==> config.mk <==
export PLATFORM = ihp-sg13g2
export DESIGN_NAME = cpu_sequencer
export DESIGN_NICKNAME = d
export VERILOG_FILES = /design/src/rtl/cpu_sequencer.sv
export SDC_FILE = /design/constraint.sdc
export NUM_CORES = 1
export LEC_CHECK = 0
export ABC_CLOCK_PERIOD_IN_PS = 1700
export BUFFER_PORTS_ARGS = -buffer_cell sg13g2_buf_2
export CELL_PAD_IN_SITES_DETAIL_PLACEMENT = 2
export CELL_PAD_IN_SITES_GLOBAL_PLACEMENT = 2
export CORE_MARGIN = 24
export CORE_UTILIZATION = 34
export DETAILED_ROUTE_END_ITERATION = 8
export PLACE_DENSITY = 0.87
export SLEW_MARGIN = 10
export SYNTH_ARGS = -nofsm -noshare
export SYNTH_HDL_FRONTEND = slang
export SYNTH_SLANG_ARGS = --single-unit
export TNS_END_PERCENT = 30
==> constraint.sdc <==
create_clock -name clk -period 1.7 [get_ports clk]
set_clock_uncertainty 0.2 [all_clocks]
set_input_delay 0.255 -clock clk [delete_from_list [all_inputs] [get_ports clk]]
set_output_delay 0.255 -clock clk [all_outputs]
set_load 0.1 [all_outputs]
==> src/rtl/cpu_sequencer.sv <==
// Purpose: phase/state sequencer for the 8-bit accumulator CPU; holds IR, PC, halt flag and retired count.
// Latency: all outputs registered (strobes act at the end of their phase) except addr, which is combinational.
// Backpressure: none; halt freezes phase/IR/PC/count until resume, controller strobes ignored meanwhile.
module cpu_sequencer #(
    parameter int AWIDTH = 5,
    parameter int DWIDTH = 8,
    parameter int CNTW   = 16
) (
    input  logic              clk,
    input  logic              rst_n,
    input  logic [DWIDTH-1:0] data_in,
    input  logic              sel,
    input  logic              ld_ir,
    input  logic              inc_pc,
    input  logic              ld_pc,
    input  logic              halt,
    input  logic              resume,
    output logic [2:0]        phase,
    output logic [2:0]        opcode,
    output logic [AWIDTH-1:0] ir_addr,
    output logic [AWIDTH-1:0] pc,
    output logic [AWIDTH-1:0] addr,
    output logic              halted,
    output logic [CNTW-1:0]   instr_count
);

    localparam logic [CNTW-1:0]   CNT_MAX = {CNTW{1'b1}};
    localparam logic [AWIDTH-1:0] PC_ONE  = {{(AWIDTH-1){1'b0}}, 1'b1};
    localparam logic [CNTW-1:0]   CNT_ONE = {{(CNTW-1){1'b0}}, 1'b1};

    logic [DWIDTH-1:0] ir;

    assign opcode  = ir[DWIDTH-1:AWIDTH];
    assign ir_addr = ir[AWIDTH-1:0];

    // Memory address mux: PC during fetch, IR operand during execute.
    always_comb begin
        addr = sel ? pc : ir_addr;
    end

    // Phase, halt state, IR, PC and retired-count update; reset dominates, halt freezes everything but resume.
    always_ff @(posedge clk) begin
        if (!rst_n) begin
            phase       <= 3'd0;
            ir          <= '0;
            pc          <= '0;
            halted      <= 1'b0;
            instr_count <= '0;
        end else if (halted) begin
            // Halt wins over a simultaneous resume so a still-asserted halt keeps us parked.
            if (resume && !halt) begin
                halted <= 1'b0;
                phase  <= phase + 3'd1;
                if (phase == 3'd7 && instr_count != CNT_MAX)
                    instr_count <= instr_count + CNT_ONE;
            end
        end else begin
            if (ld_ir)
                ir <= data_in;
            if (ld_pc)
                pc <= ir_addr;
            else if (inc_pc)
                pc <= pc + PC_ONE;
            if (halt) begin
                // Phase freezes where halt was seen; the HLT instruction is not retired here.
                halted <= 1'b1;
            end else begin
                phase <= phase + 3'd1;
                if (phase == 3'd7 && instr_count != CNT_MAX)
                    instr_count <= instr_count + CNT_ONE;
            end
        end
    end

endmodule

# Word-level counts from Yosys, hierarchy flattened
# Cells that the tools add are included.
[word_totals] ff_bits=33 word_cells=33
[classes] add_sub_neg=3 n_bitwise=1 n_reduce_logical=7 n_mux=13 n_eq_ne=4
[ops] operator="2-to-1 mux 16 bit" count=4
[ops] operator="adder 16 x 1 -> 16 bit (second input constant)" count=1
[ops] operator="!= test 16 bit (second input constant)" count=1
[ops] operator="2-to-1 mux 5 bit" count=3
[ops] operator="2-to-1 mux 3 bit" count=3
[ops] operator="AND reduction 2 bit" count=3
[ops] operator="adder 5 x 1 -> 5 bit (second input constant)" count=1
[ops] operator="!= test 2 x 1 -> 1 bit (second input constant)" count=2
[ops] operator="adder 3 x 1 -> 3 bit (second input constant)" count=1
[ops] operator="== test 3 bit (second input constant)" count=1
[ops] operator="2-to-1 mux 1 bit" count=3
[ops] operator="logical AND 1 bit" count=2
[ops] operator="nonzero test 2 bit" count=1
[ops] operator="logical NOT 1 bit" count=1
[ops] operator="NOT 1 bit" count=1

# Logic depth before layout (Yosys ltp)
# Gate-level depths: netlist of run 1.
[depth] word_depth=5 ltp_mapped=5

# Worst setup path before layout of run 1
# No wires, ideal clock.
[synth_timing] kind="register -> register" start="reg phase[0]" end="reg instr_count[9]" setup_slack_ns=0.052 t_arrival_ns=1.326 synth_period_minus_slack_ns=1.648 required_time_ns=1.378 path_stages_with_launch=6 setup_ns=0.122 path_buffers=1 path_cell_list="dfrbpq_1 nand3_1 nand3b_1 buf_4 nor4_2 mux2_1"
[synth_via] elab_chain_cells=5 word_cells_on_any_way=6 cone_classes="eq/ne: 1; mux: 4; reduce/logical: 1"
[synth_rtl] item="start: declaration" line_no="18" source="output logic [2:0] phase,"
[synth_rtl] item="start signal: assignment" line_no="53" source="phase <= phase + 3'd1;"
[synth_rtl] item="start signal: assignment" line_no="68" source="phase <= phase + 3'd1;"
[synth_rtl] item="== test 3 bit (*)" line_no="54, 69"
[synth_rtl] item="logical AND 1 bit (*)" line_no="54, 69"
[synth_rtl] item="2-to-1 mux 16 bit (*)"
[synth_rtl] item="2-to-1 mux 16 bit, on equally long branches"
[synth_rtl] item="2-to-1 mux 16 bit (*)"
[synth_rtl] item="end signal: assignment" line_no="55" source="instr_count <= instr_count + CNT_ONE;"
[synth_rtl] item="end signal: assignment" line_no="70" source="instr_count <= instr_count + CNT_ONE;"
[synth_rtl] item="end: declaration" line_no="24" source="output logic [CNTW-1:0] instr_count"
# Every way passes the cells marked *; elsewhere a longest branch is shown, timed or not. The select of a mux whose other input is x is not followed.
# A chain may end at the register's enable or synchronous reset.

# Worst setup path in the final report of run 1
[layout_timing] start="reg instr_count[8]" end="reg instr_count[14]"
[layout_via] elab_chain_cells=5 word_cells_on_any_way=7 cone_classes="add/sub: 1; eq/ne: 1; mux: 4; reduce/logical: 1"
[layout_rtl] item="branches (longest 2 deep; another with adder 16 x 1 -> 16 bit)"
[layout_rtl] item="2-to-1 mux 16 bit (*)" line_no="54, 69"
[layout_rtl] item="2-to-1 mux 16 bit, on equally long branches" line_no="64, 51"
[layout_rtl] item="2-to-1 mux 16 bit (*)" line_no="49" source="end else if (halted) begin"
# Every way passes the cells marked *. The select of a mux whose other input is x is not followed.

==> flow_summary.toml, run 1 <==
[layout]
syn_to_final_growth_pct = 28.10
fin_cells = 337
postLayoutCellArea_sq_um = 4467
antennaDiodeCount = 0
fin_util_pct = 45.09
drive_above_1_share_pct = 20.18
final_nets = 348
fill_cells = 684

[pwr]
clkPwrFrac_pct = 24.2
power.density_nw_per_um2 = 383.8
p_sw_uw = 379.7
power_frac_seq_pct = 63.5
max-vdd-ir-drop_uv = 3906
combPwrFrac_pct = 12.2
total_power_mw = 1.714
switching_share_pct = 22.15
power.leakage_nw = 347.3
intPower_mw = 1.334

[setup_path]
arrival_ns = 1.39
crit_chain = "nand3_1 -> buf_1 -> nor3_1 -> nand3_1 -> a221oi_1"
r2r_end = "instr_count[14]$_SDFFE_PN0P_"
r2r_setup_slack_ns = 0.18
cpMostUsedCell = "nand3_1"
critical_path.max_stage_delay_ns = 0.27
cp_max_fo = 6
rr_worst_depth = 5
endpoint_kind = "flop"
required_ns = 1.57
r2r_start = "instr_count[8]$_SDFFE_PN0P_"
critical-path-slowest-cell = "nand3_1"
path_class = "flop to flop"
start_kind = "flop"

[clock_tree]
cts_inserted_buffers = 9
cts.path.max_buffers = 2
clk_pin_slew_ns = 0.04
root_buffer = "buf_4"
cts.sink_count = 33
cts_max_level = 3
insertion_delay_ns = 0.22
cts_tree = "done"

[grt]
grt-busiest-layer = "Metal2"
grt_pass1_vias = 2151
antenna_found_initial = 0
grt_max_degree = 9
grt_pass1_wl_microns = 14530
metal2_usage_pct = 16.13
metal3_usage_pct = 8.367
grt_overflow = 0
track_usage_pct = 5.909
use_metal4_pct = 0.06285

[timing]
drv_fanout = 0
finalWorstSetupSlack_ns = 0.1771
setup_tns_ns = 0
post-route-period-util_pct = 89.58
relSlewSlack_pct = 86.94
max_freq_mhz = 656.7
fin_hold_ws_ns = 0.008238
slew_viol_final = 0
rsz0062_at_grt = "no"
setup_violations = 0
fin_crit_ns = 1.523
max_slew.worst_pin.slew_ns = 0.3273
hold_viol_final = 0

[synthesis]
syn_area_per_cell_sq_um = 15.57
synthCells = 224
synth_seq_cells = 33
syn-cell-area_sq_um = 3487
ys.flop_type = "dfrbpq_1"
synth.distinct_cells = 30
synth-warning-count = 1
ys_seq_area_share_pct = 46.36

[drt]
first_pass_iters = 4
vias = 1942
wl_per_cell_microns = 27.68
vias_per_cell = 5.763
route.antenna.remaining_nets = 0
first_iter_violations = 132
wl_microns = 9329
drc = 0

[placement]
placed_cell_area_sq_um = 4249
gp_congestion = 0.5076
placed_cells = 318
io_buffers = 53
dp_slack_ns = 0.2467
dp_hpwl_microns = 7349

[worst_hold_path]
holdPathStages = 3
min_path_type = "input pin to flop"
hp-start = "data_in[1]"
min_to = "ir[1]$_SDFFE_PN0P_"

[floorplan]
start_util_pct = 35.20
die_area_sq_um = 22280
tap_cells = 0
coreArea_sq_um = 9907
ios = 54
die_h_microns = 149.3
die_x_microns = 149.3
row_count = 26

[status]
status = "finished clean"

[flow_run]
max_cap_violations = 0
worst max-delay path: cells and delay by family (launching register included):
kind                   cells  cell delay, ns
flip-flops                 1            0.26
AND/OR/NAND/NOR            3            0.56
buffers and inverters      1            0.15
AO/OA/AOI/OAI              1            0.21
synth_stat cells (all sizes together), types with 2 or more instances:
| cell | count | area share, % |
|---|---|---|
| nor2 | 21 | 4.5 |
| mux2 | 9 | 4.7 |
| or4 | 2 | 0.83 |
| nand4 | 10 | 3.1 |
| inv | 12 | 1.9 |
| o21ai | 12 | 3.1 |
| and3 | 3 | 1.1 |
| dfrbpq | 33 | 46 |
| and2 | 9 | 2.3 |
| nand3 | 15 | 3.9 |
| nor4 | 11 | 4.7 |
| buf | 10 | 2.5 |
| nand2 | 15 | 3.1 |
| or2 | 3 | 0.78 |
| nand3b | 2 | 0.73 |
| nand2b | 12 | 3.1 |
| nor2b | 3 | 0.78 |
| nor3 | 11 | 3.1 |
| a221oi | 4 | 1.7 |
| xor2 | 2 | 0.83 |
| a22oi | 3 | 0.93 |
| a21oi | 19 | 4.9 |
power groups by stage:
| stage | registers, mW | logic (mW) | clock network, mW |
|---|---|---|---|
| after global routing | 1.09 | 0.225 | 0.467 |
| final | 1.09 | 0.210 | 0.415 |
| after floorplan | 1.17 | 0.0802 | 0 |
| after global placement | 1.10 | 0.201 | 0 |
| after detailed placement | 1.10 | 0.206 | 0 |
| after CTS | 1.09 | 0.209 | 0.432 |
cell families after synthesis:
kind of cell | after synthesis | share of synthesized area, %
AOI/OAI and AO/OA | 39 | 11.03
xor gates and xnor gates | 3 | 1.249
buffers and inverters | 22 | 4.423
DFF | 33 | 46.36
muxes | 9 | 4.683
other | 1 | 0.2081
and+or+nand+nor | 117 | 32.05
cell type report:
class | instances | area (sq um) | area share [%]
Multi-Input combinational cell | 168 | 1709 | 38.26
Sequential cell | 33 | 1617 | 36.19
Tie cell | 33 | 239.5 | 5.361
Timing Repair Buffer | 75 | 667.7 | 14.95
Clock inverter | 7 | 38.10 | 0.8530
Clock buffer | 9 | 130.6 | 2.924
Inverter | 12 | 65.32 | 1.462
layout by cell type (no fill, tap or decap), drive strengths merged:
cell and count:
buf 81, dfrbpq 33, tiehi 33, nor2 21
inv 19, a21oi 19, nand3 15, nand2 15
nand2b 12, o21ai 12, nor3 11, nor4 11
nand4 10, mux2 9, and2 9, a221oi 4
nor2b 3, or2 3, and3 3, a22oi 3
dlygate4sd3 3, nand3b 2, or4 2, xor2 2
a21o 1, xnor2 1
registers in the layout, indices dropped and copies added (netlist names):
name and count:
phase 3, halted 1, instr_count 16, ir 8, pc 5
worst max path at each step:
stage | start | end | slack, ns | cells past startpoint
after CTS | instr_count[8]$_SDFFE_PN0P_ | instr_count[14]$_SDFFE_PN0P_ | 0.18 | 5
after detailed placement | phase[1]$_SDFFE_PN0P_ | instr_count[13]$_SDFFE_PN0P_ | 0.25 | 5
after global routing | instr_count[8]$_SDFFE_PN0P_ | instr_count[14]$_SDFFE_PN0P_ | 0.04 | 5
after global placement | instr_count[8]$_SDFFE_PN0P_ | instr_count[4]$_SDFFE_PN0P_ | 0.29 | 4
final | instr_count[8]$_SDFFE_PN0P_ | instr_count[14]$_SDFFE_PN0P_ | 0.18 | 5
after floorplan | phase[0]$_SDFFE_PN0P_ | instr_count[9]$_SDFFE_PN0P_ | 0.05 | 5
routing by layer:
metal   wire length (microns)  part of all wire [%]
Metal2                   5515                    59
Metal5                      0                     0
Metal3                   3665                    39
Metal4                    149                   1.6
timing repair:
action / CTS / global route
hold buffers: 2 / 1
hold endpoints to repair: 2 / 1
resized for setup: 0 / 0
setup buffers: 0 / 0
No activity file was read; power rests on OpenSTA's default activity.
==> inputs of run 2 (changes only) <==
ABC_CLOCK_PERIOD_IN_PS = 1900   (was 1700)
CORE_UTILIZATION = 37   (was 34)
PLACE_DENSITY = 0.93   (was 0.87)
TNS_END_PERCENT = 20   (was 30)
clock period = 1.9 ns   (was 1.7 ns; I/O delays follow)
==> flow_summary.toml, run 2 (same netlist as run 1, synthesis figures left out) <==
[drt]
first_pass_iters = 4
wl_microns = 9414
first_iter_violations = 142
wl_per_cell_microns = 28.36
wl_metal2_microns = 5677
wl_metal3_microns = 3707
drc = 0
route.metal4.wl_microns = 29
vias = 1908
route.antenna.remaining_nets = 0
vias_per_cell = 5.747

[setup_path]
r2r_start = "instr_count[0]$_SDFFE_PN0P_"
required_ns = 1.77
worstSetupEndpoint = "instr_count[13]$_SDFFE_PN0P_"
endpoint_kind = "flop"
rr_worst_depth = 4
critical-path-slowest-cell = "or2_1"
path_class = "flop to flop"
critical_path.max_stage_delay_ns = 0.28
start_kind = "flop"
arrival_ns = 1.42
r2r_end = "instr_count[13]$_SDFFE_PN0P_"
r2r_setup_slack_ns = 0.35
cp-startpoint = "instr_count[0]$_SDFFE_PN0P_"
cp_max_fo = 8
crit_chain = "nand3_1 -> or2_1 -> or4_1 -> a221oi_1"

[timing]
setup_tns_ns = 0
rsz0062_at_grt = "no"
slew_viol_final = 0
finalWorstSetupSlack_ns = 0.3513
hold_viol_final = 0
max_freq_mhz = 645.7
post-route-period-util_pct = 81.51
fin_hold_ws_ns = 0.02788
fin_crit_ns = 1.549
setup_violations = 0
max_slew.worst_pin.slew_ns = 0.3858
drv_fanout = 0
relSlewSlack_pct = 84.61

[layout]
multi_input_area_sq_um = 1709
final_cell_mix = "53 x buf_2, 33 x dfrbpq_1, 33 x tiehi"
regMostFlops = "instr_count"
postLayoutCellArea_sq_um = 4404
largest_register_ffs = 16
layout_commonest_cell = "buf_2"
fin_cells = 332
drive_above_1_share_pct = 20.48
fin_util_pct = 48.06
syn_to_final_growth_pct = 26.27
final_nets = 343
antennaDiodeCount = 0
fill_cells = 638
reg_top3 = "instr_count (16), ir (8), pc (5)"
ff_latch_area_sq_um = 1617

[clock_tree]
insertion_delay_ns = 0.23
cts_max_level = 3
cts_inserted_buffers = 9
cts.path.max_buffers = 2
cts_tree = "done"
holdBufCountCts = 0
cts.sink_count = 33
root_buffer = "buf_4"
cts_setup_buffers = 0
clk_pin_slew_ns = 0.04
cts_resized = 0

[pwr]
total_power_mw = 1.533
combPwrFrac_pct = 12.0
max-vdd-ir-drop_uv = 2733
power.density_nw_per_um2 = 348.1
switching_share_pct = 22.32
intPower_mw = 1.191
clkPwrFrac_pct = 24.4
power_frac_seq_pct = 63.6
power.leakage_nw = 302.3
p_sw_uw = 342.2

[grt]
antenna_found_initial = 0
grt_overflow = 0
grt_max_degree = 9
grt_pass1_vias = 2123
track_usage_pct = 6.130
grt_pass1_wl_microns = 14760

[flow_run]
max_cap_violations = 0

[floorplan]
die_h_microns = 145.1
die_x_microns = 145.1
tap_cells = 0
start_util_pct = 38.06
coreArea_sq_um = 9163
row_count = 25
ios = 54
die_area_sq_um = 21050

[placement]
gp_congestion = 0.4846
placed_cell_area_sq_um = 4235
placed_cells = 316
io_buffers = 53
dp_slack_ns = 0.4150
dp_hpwl_microns = 7210

[status]
status = "finished clean"

[worst_hold_path]
holdPathStages = 3
min_path_type = "input pin to flop"
run 2: changes by cell type in the layout (fill, tap and decap cells not counted):
cell           change
buf_1              -2
dlygate4sd3_1      -3
run 2: how the worst min path moves through the flow:
stage          slack, ns                         from                           to
4_1_cts             0.02                   data_in[1]           ir[1]$_SDFFE_PN0P_
2_1_floorplan       0.19                   data_in[0]           ir[0]$_SDFFE_PN0P_
3_5_place_dp         0.1  instr_count[4]$_SDFFE_PN0P_  instr_count[4]$_SDFFE_PN0P_
5_1_grt             0.02                   data_in[5]           ir[5]$_SDFFE_PN0P_
3_3_place_gp        0.09           ir[7]$_SDFFE_PN0P_           ir[7]$_SDFFE_PN0P_
6_report            0.03                   data_in[1]           ir[1]$_SDFFE_PN0P_
run 2: per-layer routing:
layer   GRT usage (%)  up-vias  share of wire (%)
Metal2          16.95      897                 60
Metal1              -     1003                  -
Metal3          8.580        8                 39
Metal4              0        0               0.31
Metal5              0        -                  0
run 2: power groups by stage:
stage	Combinational, mW	Clock (mW)	Sequential, mW
floorplan	0.0718	0	1.04
global placement	0.179	0	0.986
detailed placement	0.184	0	0.987
CTS	0.184	0.386	0.975
global route	0.197	0.413	0.976
finish	0.184	0.374	0.975
run 2: cell type report:
cell class	count	share of cell area (%)
inverter	12	1.483
clock inverter	7	0.8653
timing repair buffer	70	13.72
sequential	33	36.71
multi-input combinational	168	38.81
clock buffer	9	2.967
tie	33	5.439
run 2: worst max-delay path: cells and delay by family, from the launching register on:
kind / cells / cell delay [ns]
and+or+nand+nor: 3 / 0.76
AOI/OAI and AO/OA: 1 / 0.17
DFF: 1 / 0.27
